==> config.mk <==
export PLATFORM = asap7
export DESIGN_NAME = seq_alu
export DESIGN_NICKNAME = d
export VERILOG_FILES = /design/src/rtl/seq_alu_pkg.sv /design/src/rtl/seq_alu_alu_unit.sv /design/src/rtl/seq_alu.sv
export SDC_FILE = /design/constraint.sdc
export NUM_CORES = 1
export LEC_CHECK = 0
export BUFFER_PORTS_ARGS = -buffer_cell BUFx2_ASAP7_75t_R
export CAP_MARGIN = 20
export CORE_MARGIN = 0.5
export CORE_UTILIZATION = 45
export CORNER = BC
export CTS_CLUSTER_SIZE = 10
export DETAILED_ROUTE_END_ITERATION = 12
export PLACE_DENSITY = 0.73
export SKIP_LAST_GASP = 1
export SLEW_MARGIN = 20
export SYNTH_ARGS = -nofsm -noshare
export SYNTH_HDL_FRONTEND = slang
export SYNTH_HIERARCHICAL = 1
export SYNTH_MINIMUM_KEEP_SIZE = 0
export SYNTH_SLANG_ARGS = --single-unit
==> constraint.sdc <==
# times in ps, capacitances in fF
create_clock -name clk -period 660 [get_ports clk]
set_clock_uncertainty 5 [all_clocks]
set_input_delay 66 -clock clk [delete_from_list [all_inputs] [get_ports clk]]
set_output_delay 66 -clock clk [all_outputs]
set_load 0.5 [all_outputs]
==> src/rtl/seq_alu_pkg.sv <==
// Shared opcode constants, FSM state encoding and opcode classification for seq_alu.
package seq_alu_pkg;

  localparam logic [3:0] OP_ADD  = 4'd0;
  localparam logic [3:0] OP_SUB  = 4'd1;
  localparam logic [3:0] OP_ID   = 4'd2;
  localparam logic [3:0] OP_NAND = 4'd3;
  localparam logic [3:0] OP_NOR  = 4'd4;
  localparam logic [3:0] OP_XNOR = 4'd5;
  localparam logic [3:0] OP_NOT  = 4'd6;
  localparam logic [3:0] OP_AND  = 4'd7;
  localparam logic [3:0] OP_OR   = 4'd8;
  localparam logic [3:0] OP_XOR  = 4'd9;
  localparam logic [3:0] OP_LHI  = 4'd10;
  localparam logic [3:0] OP_LRS  = 4'd11;
  localparam logic [3:0] OP_ARS  = 4'd12;
  localparam logic [3:0] OP_RR   = 4'd13;
  localparam logic [3:0] OP_ALS  = 4'd14;
  localparam logic [3:0] OP_ALR  = 4'd15;

  typedef enum logic [1:0] {
    ST_IDLE  = 2'd0,
    ST_SHIFT = 2'd1,
    ST_DONE  = 2'd2
  } state_e;

  function automatic logic is_shift_op(input logic [3:0] op);
    logic r;
    case (op)
      OP_LRS, OP_ARS, OP_RR, OP_ALS, OP_ALR: r = 1'b1;
      default:                               r = 1'b0;
    endcase
    return r;
  endfunction

endpackage

==> src/rtl/seq_alu_alu_unit.sv <==
// Combinational single-step datapath: logic ops, add/sub with carry, and one-bit shift/rotate.
module alu_unit
  import seq_alu_pkg::*;
#(
  parameter int WIDTH = 16
) (
  input  logic [WIDTH-1:0] a,
  input  logic [WIDTH-1:0] b,
  input  logic             cin,
  input  logic [3:0]       op,
  output logic [WIDTH-1:0] res,
  output logic             cout
);

  logic [WIDTH:0] sum_s;
  logic [WIDTH:0] diff_s;

  // Carry/borrow are taken from the extra top bit of the WIDTH+1 result.
  always_comb begin
    sum_s  = {1'b0, a} + {1'b0, b} + {{WIDTH{1'b0}}, cin};
    diff_s = {1'b0, a} - ({1'b0, b} + {{WIDTH{1'b0}}, cin});
  end

  // Opcode decode; shift ops move the operand by exactly one position.
  always_comb begin
    res  = a;
    cout = 1'b0;
    case (op)
      OP_ADD:  begin res = sum_s[WIDTH-1:0];  cout = sum_s[WIDTH];  end
      OP_SUB:  begin res = diff_s[WIDTH-1:0]; cout = diff_s[WIDTH]; end
      OP_ID:   res = a;
      OP_NAND: res = ~(a & b);
      OP_NOR:  res = ~(a | b);
      OP_XNOR: res = ~(a ^ b);
      OP_NOT:  res = ~a;
      OP_AND:  res = a & b;
      OP_OR:   res = a | b;
      OP_XOR:  res = a ^ b;
      OP_LHI:  res = {b[WIDTH/2-1:0], {(WIDTH/2){1'b0}}};
      OP_LRS:  res = {1'b0, a[WIDTH-1:1]};
      OP_ARS:  res = {a[WIDTH-1], a[WIDTH-1:1]};
      OP_RR:   res = {a[0], a[WIDTH-1:1]};
      OP_ALS:  res = {a[WIDTH-2:0], 1'b0};
      OP_ALR:  res = {a[WIDTH-2:0], a[WIDTH-1]};
      default: res = a;
    endcase
  end

endmodule

==> src/rtl/seq_alu.sv <==
// Sequential ALU: valid/ready handshake, iterative one-bit-per-cycle shifter, registered result and flags.
module seq_alu
  import seq_alu_pkg::*;
#(
  parameter int WIDTH = 16,
  parameter int SHW   = $clog2(WIDTH)
) (
  input  logic             clk,
  input  logic             reset_n,
  input  logic             in_valid,
  output logic             in_ready,
  input  logic [WIDTH-1:0] A,
  input  logic [WIDTH-1:0] B,
  input  logic             Cin,
  input  logic [3:0]       OP,
  output logic             out_valid,
  input  logic             out_ready,
  output logic [WIDTH-1:0] C,
  output logic             Cout,
  output logic             Zero,
  output logic             Neg
);

  state_e           state_q, state_d;
  logic [WIDTH-1:0] c_q, c_d;
  logic             cout_q, cout_d;
  logic             zero_q, zero_d;
  logic             neg_q, neg_d;
  logic [SHW-1:0]   cnt_q, cnt_d;
  logic [3:0]       op_q, op_d;

  logic [WIDTH-1:0] alu_a_s;
  logic [3:0]       alu_op_s;
  logic [WIDTH-1:0] alu_res_s;
  logic             alu_cout_s;
  logic [SHW-1:0]   amt_s;

  assign amt_s = B[SHW-1:0];

  // While shifting the datapath iterates on the held result; otherwise it sees the live inputs.
  always_comb begin
    if (state_q == ST_SHIFT) begin
      alu_a_s  = c_q;
      alu_op_s = op_q;
    end else begin
      alu_a_s  = A;
      alu_op_s = OP;
    end
  end

  alu_unit #(.WIDTH(WIDTH)) u_alu (
    .a    (alu_a_s),
    .b    (B),
    .cin  (Cin),
    .op   (alu_op_s),
    .res  (alu_res_s),
    .cout (alu_cout_s)
  );

  // Next-state, counter and result update.
  always_comb begin
    state_d = state_q;
    c_d     = c_q;
    cout_d  = cout_q;
    cnt_d   = cnt_q;
    op_d    = op_q;
    case (state_q)
      ST_IDLE: begin
        if (in_valid) begin
          op_d = OP;
          if (is_shift_op(OP)) begin
            c_d    = A;
            cout_d = 1'b0;
            cnt_d  = amt_s;
            if (amt_s == {SHW{1'b0}}) begin
              state_d = ST_DONE;
            end else begin
              state_d = ST_SHIFT;
            end
          end else begin
            c_d     = alu_res_s;
            cout_d  = alu_cout_s;
            state_d = ST_DONE;
          end
        end else begin
          state_d = ST_IDLE;
        end
      end
      ST_SHIFT: begin
        c_d    = alu_res_s;
        cout_d = 1'b0;
        if (cnt_q != {SHW{1'b0}}) begin
          cnt_d = cnt_q - {{(SHW-1){1'b0}}, 1'b1};
        end else begin
          cnt_d = cnt_q;
        end
        if (cnt_q <= {{(SHW-1){1'b0}}, 1'b1}) begin
          state_d = ST_DONE;
        end else begin
          state_d = ST_SHIFT;
        end
      end
      ST_DONE: begin
        if (out_ready) begin
          state_d = ST_IDLE;
        end else begin
          state_d = ST_DONE;
        end
      end
      default: state_d = ST_IDLE;
    endcase
  end

  // Flags follow the value that C will hold after the edge.
  always_comb begin
    zero_d = (c_d == {WIDTH{1'b0}});
    neg_d  = c_d[WIDTH-1];
  end

  // State and result registers.
  always_ff @(posedge clk or negedge reset_n) begin
    if (!reset_n) begin
      state_q <= ST_IDLE;
      c_q     <= {WIDTH{1'b0}};
      cout_q  <= 1'b0;
      zero_q  <= 1'b1;
      neg_q   <= 1'b0;
      cnt_q   <= {SHW{1'b0}};
      op_q    <= OP_ID;
    end else begin
      state_q <= state_d;
      c_q     <= c_d;
      cout_q  <= cout_d;
      zero_q  <= zero_d;
      neg_q   <= neg_d;
      cnt_q   <= cnt_d;
      op_q    <= op_d;
    end
  end

  assign in_ready  = (state_q == ST_IDLE);
  assign out_valid = (state_q == ST_DONE);
  assign C         = c_q;
  assign Cout      = cout_q;
  assign Zero      = zero_q;
  assign Neg       = neg_q;

endmodule

# Word-level counts from Yosys, hierarchy flattened
# Index checks and enable logic that the tools add are counted.
[op_classes] n_mux=23 n_reduce_logical=10 order_cmp=1 n_eq_ne=25 add_sub_neg=5 bitwise=7
[op_table] operator="$pmux 16 s16" n=1
[op_table] operator="$not 16->16" n=4
[op_table] operator="$eq 4x4->1 const B" n=13
[op_table] operator="$mux 16" n=3
[op_table] operator="$pmux 16 s2" n=1
[op_table] operator="$add 16x1->17" n=1
[op_table] operator="$add 16x16->17" n=1
[op_table] operator="$add 17x1->17" n=1
[op_table] operator="$sub 16x17->17" n=1
[op_table] operator="$and 16x16->16" n=1
[op_table] operator="$eq 4x3->1 const B" n=4
[op_table] operator="$logic_not 16->1" n=1
[op_table] operator="$mux 4" n=4
[op_table] operator="$or 16x16->16" n=1
[op_table] operator="$xor 16x16->16" n=1
[op_table] operator="$mux 2" n=5
[op_table] operator="$eq 4x2->1 const B" n=2
[op_table] operator="$logic_not 4->1" n=2
[op_table] operator="$pmux 4 s2" n=1
[op_table] operator="$pmux 2 s3" n=1
[op_table] operator="$mux 1" n=5
[op_table] operator="$reduce_or 5->1" n=1
[op_table] operator="$eq 4x1->1 const B" n=1
[op_table] operator="$le 4x1->1 const B" n=1
[op_table] operator="other kinds (11)" n=14
[word_totals] ff_bits=29 word_cells=78 input_bits=41

# Logic depth before layout (Yosys ltp)
# Gate-level depths: netlist of the first run.
[depth] depth_word=9 depth_mapped=21 ltp_nobuf=18

# Modules after synthesis
# Netlist of the first run, hierarchy kept.
[modules_own_cells] mod="alu_unit" seq_area_each_um2=0.000 instances=1 cells_per_inst=602 area_each_um2=62.884
[modules_own_cells] mod="seq_alu" seq_area_each_um2=10.614 instances=1 cells_per_inst=173 area_each_um2=23.984

# Worst setup path before layout of the first run
# Ideal clock, no wire load.
[synth_timing] path_type="reg2reg" startpoint="register state_q[0]" endpoint="register zero_q (netlist: Zero)" stages_incl_launch_ff=22 arrival_time_ps=503.3 slack_ps=136.8 path_buffers=3 period_less_slack_ps=523.2 setup_ps=14.9 required_ps=640.1 path_cell_list="DFFASRHQNx1 -> INVx1 -> BUFx2 -> NAND2x1 -> BUFx2 -> AO21x1 -> BUFx2 -> AO21x1 -> AO32x1 -> INVx1 -> FAx1 -> MAJx2 -> MAJx2 -> AO21x1 -> AOI22x1 -> XNOR2x2 -> AO221x1 -> AO21x1 -> AO222x2 -> OR4x1 -> OR5x1 -> NOR2x1"
[synth_via] elab_chain_cells=9 elab_cells_between_ends=35 cone_classes="add/sub: 3; eq/ne: 16; mux: 6; bitwise: 7; reduce/logical: 3"
[synth_rtl] item="start: declaration" line_no="seq_alu.sv:24" rtl="state_e state_q, state_d;"
[synth_rtl] item="start signal: assignment" line_no="seq_alu.sv:131" rtl="state_q <= state_d;"
[synth_rtl] item="$eq 2x1->1 (*)" line_no="seq_alu.sv:42" rtl="if (state_q == ST_SHIFT) begin"
[synth_rtl] item="$mux 16 (*)" line_no="seq_alu.sv:42"
[synth_rtl] item="via alu_a_s[1]" line_no="seq_alu.sv:32" rtl="logic [WIDTH-1:0] alu_a_s;"
[synth_rtl] item="$add 16x16->17" line_no="seq_alu_alu_unit.sv:20" rtl="sum_s = {1'b0, a} + {1'b0, b} + {{WIDTH{1'b0}}, cin};"
[synth_rtl] item="$add 17x1->17" line_no="seq_alu_alu_unit.sv:20"
[synth_rtl] item="$pmux 16 s16 (*)" line_no="seq_alu_alu_unit.sv:28" rtl="case (op)"
[synth_rtl] item="via alu_res_s[10]" line_no="seq_alu.sv:34" rtl="logic [WIDTH-1:0] alu_res_s;"
[synth_rtl] item="$mux 16" line_no="seq_alu.sv:71" rtl="if (is_shift_op(OP)) begin"
[synth_rtl] item="$mux 16" line_no="seq_alu.sv:69" rtl="if (in_valid) begin"
[synth_rtl] item="$pmux 16 s2 (*)" line_no="seq_alu.sv:67" rtl="case (state_q)"
[synth_rtl] item="via c_d[10]" line_no="seq_alu.sv:25" rtl="logic [WIDTH-1:0] c_q, c_d;"
[synth_rtl] item="$logic_not 16->1 (*)" line_no="seq_alu.sv:116" rtl="zero_d = (c_d == {WIDTH{1'b0}});"
[synth_rtl] item="via zero_d" line_no="seq_alu.sv:27" rtl="logic zero_q, zero_d;"
[synth_rtl] item="end signal: assignment" line_no="seq_alu.sv:134" rtl="zero_q <= zero_d;"
[synth_rtl] item="end: declaration" line_no="seq_alu.sv:27"
# Mark *: on every way through the listed nets, which the timed path passes. The rest lies on a longest branch.
# A chain may end at the register's enable or synchronous reset.

# Worst setup path after layout of the first run
# Same ends and word-level chain as after synthesis.

==> results of run 1 <==
## final cells by class
cell class | instances | area, sq um
clock inverters | 1 | 0.0729
well taps | 102 | 2.97
tie cells | 28 | 1.22
flip-flops and latches | 28 | 10.6
fillers | 1061 | 99.4
clock buffers | 3 | 0.306
repair buffers | 67 | 4.97
inverters | 79 | 3.48
multi-input cells | 599 | 67.3
## Yosys cell counts, drive strengths merged
master     instances
AO21              99
OAI22              3
OA21              33
MAJ               14
NOR3               2
XOR2              26
INV               79
OA31               2
OAI21             12
OR5                3
AO31               4
AO22              10
AND4               8
NAND2             42
TIEHI              1
XNOR2             31
DFFASRHQN         28
NAND3              3
AOI211             1
OR2               14
AND3              48
AOI22              6
AOI21             13
OR4               16
NOR2              27
OR3               28
FA                 3
BUF               68
AO32              39
AO221             31
AOI221             2
OA211             13
AO211              2
AO222             22
AND2              42
## through the flow
step / util [%] / setup slack (ps)
2_1_floorplan: - / 137
3_3_place_gp: 47.6 / 104
3_5_place_dp: 47.6 / 97.5
4_1_cts: 47.8 / 92.2
5_1_grt: 47.8 / 72.2
6_report: 47.8 / 83.1
## cell families after synthesis
family	synth area share, %
AO/OA/AOI/OAI	39.7
AND/OR/NAND/NOR	24.4
buffers and inverters	10.3
XOR/XNOR	10.5
flip-flops	12.2
adder cells (fa/ha/maj)	2.82
other	0.0504
## state kept, by name, summed over array words and instances (netlist names)
| signal | count |
|---|---|
| state_q | 2 |
| C | 16 |
| cnt_q | 4 |
| op_q | 4 |
| Cout | 1 |
| Zero | 1 |
## worst max-delay path, delay by kind of cell (launching register included)
| family | cells | cell delay, ps |
|---|---|---|
| AOI/OAI and AO/OA | 7 | 193 |
| and+or+nand+nor | 4 | 131 |
| adders and majority gates | 3 | 70 |
| xor gates and xnor gates | 2 | 64 |
| DFF | 1 | 61 |
| buffers and inverters | 2 | 28 |
## layer usage
metal,wire length [microns],track usage (%),vias to the layer above,share of wire [%]
M7,0,0,-,0
M5,77,2.79,2,3.3
M6,1,0,0,0.043
M3,1150,25.2,800,49
M2,798,29.0,4226,34
M1,-,-,2895,-
M4,305,2.08,104,13
## power groups by stage
stage / registers [uW] / logic (uW) / clock network [uW]
5_1_grt: 118 / 966 / 33.5
2_1_floorplan: 118 / 834 / 0
3_3_place_gp: 119 / 921 / 0
3_5_place_dp: 119 / 923 / 0
6_report: 117 / 939 / 32.0
4_1_cts: 117 / 925 / 31.9
## worst min path at each step
| stage | endpoint | depth (start not counted) | startpoint |
|---|---|---|---|
| 2_1_floorplan | Zero | 0 | reset_n |
| 3_3_place_gp | Cout | 2 | Cout |
| 5_1_grt | cnt_q[1] | 1 | reset_n |
| 4_1_cts | cnt_q[1] | 1 | reset_n |
| 6_report | state_q[0] | 1 | reset_n |
| 3_5_place_dp | Cout | 2 | Cout |
==> impl_metrics.toml, run 1 <==
[drt]
drtIter0Drc = 398
vias_per_cell = 8.85
drt-total-wl_microns = 2330
first_pass_iters = 4
vias = 8027
avgRoutedWirePerCell_microns = 2.57
drc = 0
ant_nets = 0

[yosys]
yosysWarnings = 33
synth-seq-cells = 28
yosysSeqAreaShare_pct = 12.2
synth_top_cell_by_area = "DFFASRHQNx1"
yosys-top-cells-area = "DFFASRHQNx1 12%, AO21x1 9.7%, XNOR2x2 5.5%"
ys_types = 42
yosys.area.top_type_share_pct = 12.2
syn_area_sq_um = 86.9
syn_inst = 775
syn_area_per_cell_sq_um = 0.112

[clock_network]
cts_buffer_depth = 2
ctsHoldBuffers = 0
post_cts_resized = 0
cts_root_buf = "BUFx4"
clkSinkCount = 28
htree_levels = 1
clk_latency_ps = 44
cts_buffers = 3
cts.clk_slew.worst_paths_ps = 25
cts_tree = "done"
cts_setup_buffers = 0

[setup_path]
crit_start = "state_q[0]"
slowest_stage = "NAND2x1"
crit_required_ps = 684
r2r_start = "state_q[0]"
path_common_cell = "AO21x1"
cp-end-kind = "flip-flop"
critPathArrivalTime_ps = 601
path_max_fanout = 25
start_kind = "flip-flop"
cp_cell_sequence = "INVx1 > NAND2x1 > AO21x1 > XOR2x2 > AO32x1 > INVx1 > FAx1 > MAJx2 > MAJx2 > AO21x1 > AOI22x1 > XNOR2x2 > AO221x1 > AO21x1 > AO222x2 > OR4x1 > OR5x1 > NOR2x1"
r2r_cells = 18
crit_path_end = "Zero"
critPathMaxStageDelay_ps = 63
path_class = "reg -> reg"
worst_r2r_endpoint = "Zero"
r2r_setup_slack_ps = 83

[sta]
relSlewSlack_pct = 57.1
hold_viol = 0
finalSetupViolCount = 0
whs_ps = 27.2
rsz0062_at_grt = "false"
post-route-period-util_pct = 87.4
slew_viol_final = 0
fmax_mhz = 1730
max_slew.worst_pin.slew_ps = 137
tns_ps = 0
layout_min_cycle_time_ps = 577

[layout]
stdcell_count = 907
layout.nets = 850
drive_above_1_share_pct = 34.8
final_cell_mix = "96 x AO21x1, 77 x INVx1, 61 x BUFx2, 48 x AND3x1"
area_growth_pct = 4.68
antenna_cells = 0
final_area_sq_um = 90.9
final_common_cell = "AO21x1"

[power_and_ir_drop]
seqPwrFrac_pct = 10.8
p_sw_share_pct = 47.4
p_clk_share_pct = 2.9
switching_power_uw = 516
irDropWorstVdd_mv = 2.37
p_comb_share_pct = 86.3
finalPower_uw = 1090
leakagePower_uw = 0.0555
internal_power_uw = 572
p_per_area_nw_per_um2 = 12000

[global_route]
grt_usage_pct = 12.2
grt_pass1_vias = 6884
grt_overflow = 0
grt_pass1_wl_microns = 3540
grt_max_degree = 29

[floorplan]
dieArea_sq_um = 222
fp.dieH_microns = 14.9
num_rows = 51
die_x_microns = 14.9
initial_utilization_pct = 45.6
coreArea_sq_um = 190
io_pins = 62

[outcome]
status = "complete, no violations"

[flow_run]
cap_violations = 0

[place]
place_area_sq_um = 90.6
port_buffers = 61
hpwlAfterDp_microns = 1760
gp_congestion = 0.657
dp.cells = 903

[worst_hold_path]
min_path_type = "in -> async"
Power figures use the tool's default switching activity.
==> inputs of run 2 (changes only) <==
--- a/config.mk
+++ b/config.mk
@@ -5,14 +5,14 @@
 export SDC_FILE = /design/constraint.sdc
 export NUM_CORES = 1
 export LEC_CHECK = 0
-export BUFFER_PORTS_ARGS = -buffer_cell BUFx2_ASAP7_75t_R
 export CAP_MARGIN = 20
 export CORE_MARGIN = 0.5
 export CORE_UTILIZATION = 45
 export CORNER = BC
 export CTS_CLUSTER_SIZE = 10
 export DETAILED_ROUTE_END_ITERATION = 12
-export PLACE_DENSITY = 0.73
+export DONT_BUFFER_PORTS = 1
+export PLACE_DENSITY = 0.7
 export SKIP_LAST_GASP = 1
 export SLEW_MARGIN = 20
 export SYNTH_ARGS = -nofsm -noshare
==> run 2 against run 1 <==
Hold slack lost 11 ps. Setup slack lost 9.1 ps. Combinational power shrank 3.5%. Sequential share of layout area grew 0.59 points. Global-route usage grew 0.12 points. Flip-flop and latch count is the same. Utilization shrank 2.3 points. Die area is the same. Via count shrank 2.6%. Critical path depth shrank 3. Design area shrank 4.8%. Total power shrank 3.1%. Highest routed layer is now M7.
==> impl_metrics.toml, run 2 (synthesis results as in run 1) <==
[floorplan]
die_x_microns = 14.9
fp.dieH_microns = 14.9
dieArea_sq_um = 222
coreArea_sq_um = 190
io_pins = 62
initial_utilization_pct = 45.6
num_rows = 51

[clock_network]
cts.clk_slew.worst_paths_ps = 24
htree_levels = 1
cts_root_buf = "BUFx4"
clk_latency_ps = 43
clkSinkCount = 28
post_cts_resized = 0
cts_buffers = 3
cts_tree = "done"
cts_setup_buffers = 0
cts_buffer_depth = 2

[place]
dp.cells = 842
gp_congestion = 0.638
hpwlAfterDp_microns = 1800
port_buffers = 0

[power_and_ir_drop]
leakagePower_uw = 0.0529
p_per_area_nw_per_um2 = 12200
irDropWorstVdd_mv = 2.61
finalPower_uw = 1050

[flow_run]
cap_violations = 0

[sta]
relSlewSlack_pct = 56.6
post-route-period-util_pct = 88.8
hold_viol = 0
fmax_mhz = 1710
finalSetupViolCount = 0
slew_viol_final = 0
tns_ps = 0
rsz0062_at_grt = "false"
layout_min_cycle_time_ps = 586
max_slew.worst_pin.slew_ps = 139

[layout]
largest_register_ffs = 16
stdcell_count = 847
antenna_cells = 0
nFillCells = 1044
final_cell_mix = "96 x AO21x1, 77 x INVx1, 48 x AND3x1, 42 x AND2x2, 42 x NAND2x1"
drive_above_1_share_pct = 29.5
area_growth_pct = -0.353
layout.nets = 790
final_common_cell = "AO21x1"

[setup_path]
path_max_fanout = 25
crit_start = "state_q[0]"
start_kind = "flip-flop"
cp-end-kind = "flip-flop"
r2r_start = "state_q[0]"
path_class = "reg -> reg"
critPathArrivalTime_ps = 610
crit_required_ps = 684

[global_route]
grt_usage_pct = 12.3
grt_pass1_vias = 6622
grt_overflow = 0
grt_pass1_wl_microns = 3550
grt_max_degree = 29

[drt]
first_pass_iters = 7
drc = 0
vias = 7818
vias_per_cell = 9.23
avgRoutedWirePerCell_microns = 2.78
drtIter0Drc = 270
drt-total-wl_microns = 2360
ant_nets = 0

[worst_hold_path]
hp-start = "OP[1]"
min_path_type = "in -> reg"

[outcome]
status = "complete, no violations"
==> run 2: changes by cell type in the layout (fill, tap and decap cells not counted), sizes merged <==
cell,previous run,this run
BUF,70,10
==> run 2: final timing paths <==
| check | slack (ps) | cells past startpoint | endpoint |
|---|---|---|---|
| hold reg to reg | 44 | 2 | Cout |
| setup reg to reg | 74 | 15 | Zero |
| min in group asynchronous | 28 | 1 | state_q[0] |
| hold / removal | 16 | 1 | op_q[1] |
| max in group asynchronous | 577 | 1 | Zero |
| setup / recovery | 74 | 15 | Zero |
==> run 2: layout make-up <==
| class | count | area [sq um] | share of cell area (%) |
|---|---|---|---|
| tie | 28 | 1.22 | 1.41 |
| multi-input combinational | 599 | 67.3 | 77.7 |
| timing repair buffer | 7 | 0.598 | 0.691 |
| clock buffer | 3 | 0.306 | 0.354 |
| clock inverter | 1 | 0.0729 | 0.0842 |
| tap | 102 | 2.97 | 3.44 |
| sequential | 28 | 10.6 | 12.3 |
| inverter | 79 | 3.48 | 4.03 |
==> run 2: where the power goes <==
part	switching [uW]	internal [uW]
clock	19.7	11.9
sequential	17.1	101
combinational	466	439
==> run 2: critical path, stage by stage, from the launching register on <==
cell and delay, ps:
DFFASRHQNx1 60, INVx1 15, NAND2x1 65, AO21x1 62
INVx1 54, AND2x2 45, AND3x1 42, AO32x1 34
AO221x1 22, OR3x1 20, AO221x1 23, AO21x1 17
AO222x2 31, OR4x1 25, OR5x1 35, NOR2x1 8
==> run 2: repair_timing <==
item / in CTS / in global routing
setup endpoints to repair: 0 / 0
endpoints found under the hold margin: 28 / 0
hold buffers: 1 / 0
==> run 2: routing by layer <==
metal | GRT usage (%) | wire length [microns] | vias up
M3 | 25.3 | 1170 | 734
M6 | 0 | 0 | 2
M2 | 28.0 | 779 | 4233
M7 | 0.280 | 5 | -
M4 | 3.46 | 330 | 71
M1 | - | - | 2776
M5 | 2.77 | 74 | 2
==> run 2: per-stage QoR <==
step,hold WS [ps],util (%),instance area (sq um),worst slack [ps]
6_report,16.3,45.5,86.6,74.0
3_3_place_gp,40.4,45.2,86.1,97.1
5_1_grt,15.0,45.5,86.6,63.2
3_5_place_dp,41.9,45.2,86.1,89.5
2_1_floorplan,35.2,-,88.0,137
4_1_cts,16.8,45.5,86.6,84.7
==> inputs of run 3 (changes only) <==
--- a/config.mk
+++ b/config.mk
@@ -6,7 +6,7 @@
 export NUM_CORES = 1
 export LEC_CHECK = 0
 export CAP_MARGIN = 20
-export CORE_MARGIN = 0.5
+export CORE_MARGIN = 1
 export CORE_UTILIZATION = 45
 export CORNER = BC
 export CTS_CLUSTER_SIZE = 10
==> constraint.sdc (replaced) <==
# times in ps, capacitances in fF
create_clock -name clk -period 660 [get_ports clk]
set_clock_uncertainty 5 [all_clocks]
set_input_delay 66 -clock clk [delete_from_list [all_inputs] [get_ports clk]]
set_output_delay 66 -clock clk [all_outputs]
set_load 1 [all_outputs]
==> run 3 against run 2 <==
Maximum frequency up 2.5%. Total power up 0.51%. Non-clock buffer count up 1. Routed wire length up 1.6%.
==> impl_metrics.toml, run 3 (synthesis results as in run 1) <==
[floorplan]
coreArea_sq_um = 190
io_pins = 62
die_x_microns = 15.9
dieArea_sq_um = 253
initial_utilization_pct = 45.6
num_rows = 51
fp.dieH_microns = 15.9

[drt]
drc = 0
ant_nets = 0
drt-total-wl_microns = 2400
avgRoutedWirePerCell_microns = 2.82
drtIter0Drc = 276
vias = 7792
first_pass_iters = 5
vias_per_cell = 9.19

[setup_path]
critPathArrivalTime_ps = 596
path_max_fanout = 25
cp-end-kind = "flip-flop"
r2r_setup_slack_ps = 88
crit_required_ps = 684
start_kind = "flip-flop"
path_class = "reg -> reg"

[sta]
hold_viol = 0
relSlewSlack_pct = 57.4
post-route-period-util_pct = 86.6
fmax_mhz = 1750
rsz0062_at_grt = "false"
finalSetupViolCount = 0
slew_viol_final = 0
tns_ps = 0
layout_min_cycle_time_ps = 572
max_slew.worst_pin.slew_ps = 136
layout_setup_ws_ps = 88.2

[layout]
area_growth_pct = -0.252
final_area_sq_um = 86.6
layout.nets = 791
final_cell_mix = "96 x AO21x1, 77 x INVx1, 48 x AND3x1, 42 x AND2x2, 42 x NAND2x1"
largest_register_ffs = 16
nFillCells = 1024
multiInputGateArea_sq_um = 67.3
final_common_cell = "AO21x1"
drive_above_1_share_pct = 29.6
antenna_cells = 0
seq_area_sq_um = 10.6

[clock_network]
clkSinkCount = 28
cts_tree = "done"
cts_buffers = 3
htree_levels = 1
cts_buffer_depth = 2
cts.clk_slew.worst_paths_ps = 26
cts_root_buf = "BUFx4"
clk_latency_ps = 44
cts_setup_buffers = 0
post_cts_resized = 0

[global_route]
grt_overflow = 0
grt_max_degree = 29
grt_usage_pct = 11.1
grt_pass1_wl_microns = 3520
grt_pass1_vias = 6493

[power_and_ir_drop]
p_per_area_nw_per_um2 = 12200
irDropWorstVdd_mv = 2.33
leakagePower_uw = 0.0530

[place]
place_area_sq_um = 86.2
gp_congestion = 0.653
place_ws_ps = 99.7
hpwlAfterDp_microns = 1820
port_buffers = 0

[outcome]
status = "complete, no violations"

[worst_hold_path]
min_path_type = "in -> reg"

[flow_run]
cap_violations = 0
run 3: cell types whose count changed in the layout (fill, tap and decap cells not counted):
cell / change
BUFx3: +1
run 3: final cells by class:
type                            instances  area share, %
Clock buffer                            3          0.353
Clock inverter                          1         0.0841
Inverter                               79           4.02
Multi-Input combinational cell        599           77.7
Sequential cell                        28           12.2
Tap cell                              102           3.43
Tie cell                               28           1.41
Timing Repair Buffer                    8          0.791
run 3: critical path, stage by stage (launching register included):
cell and delay [ps]:
DFFASRHQNx1 61, INVx1 15, NAND2x1 65, AO21x1 56
XOR2x2 37, AO32x1 31, INVx1 13, FAx1 21
MAJx2 25, MAJx2 24, AO21x1 21, AOI22x1 15
XNOR2x2 26, AO221x1 20, AO21x1 16, AO222x2 31
OR4x1 25, OR5x1 34, NOR2x1 8
run 3: worst paths after layout:
check	end	cells after the start	from
worst max-delay path	Zero	18	state_q[0]
worst min-delay path	op_q[1]	1	OP[1]
worst max register to register	Zero	18	state_q[0]
worst min register to register	Cout	2	Cout
max in group asynchronous	Zero	1	reset_n
min in group asynchronous	op_q[2]	1	reset_n
run 3: metrics by stage:
stage                     hold WS [ps]  instances  power, uW  utilization [%]
after detailed placement          44.0        843       1020             45.3
final                             16.0        848       1060             45.5
after global placement            41.5        843       1010             45.3
after floorplan                   35.2        802        957                -
after CTS                         16.6        848       1050             45.5
after global routing              14.7        848       1090             45.5
run 3: timing repair:
action,in CTS,in global routing
setup endpoints to repair,0,0
hold endpoints to repair,28,0
hold buffers,1,0
run 3: per-layer routing:
| metal | wire, microns | global-route usage (%) | vias to the layer above |
|---|---|---|---|
| M1 | - | - | 2778 |
| M5 | 70 | 2.30 | 2 |
| M7 | 5 | 0.252 | - |
| M4 | 385 | 2.66 | 63 |
| M6 | 0 | 0 | 2 |
| M2 | 782 | 25.5 | 4160 |
| M3 | 1150 | 22.8 | 787 |
run 3: power by group:
part           internal (uW)  leakage, uW  switching, uW
clock                   11.9     0.000277           19.9
sequential               101      0.00315           17.2
combinational            440       0.0495            470
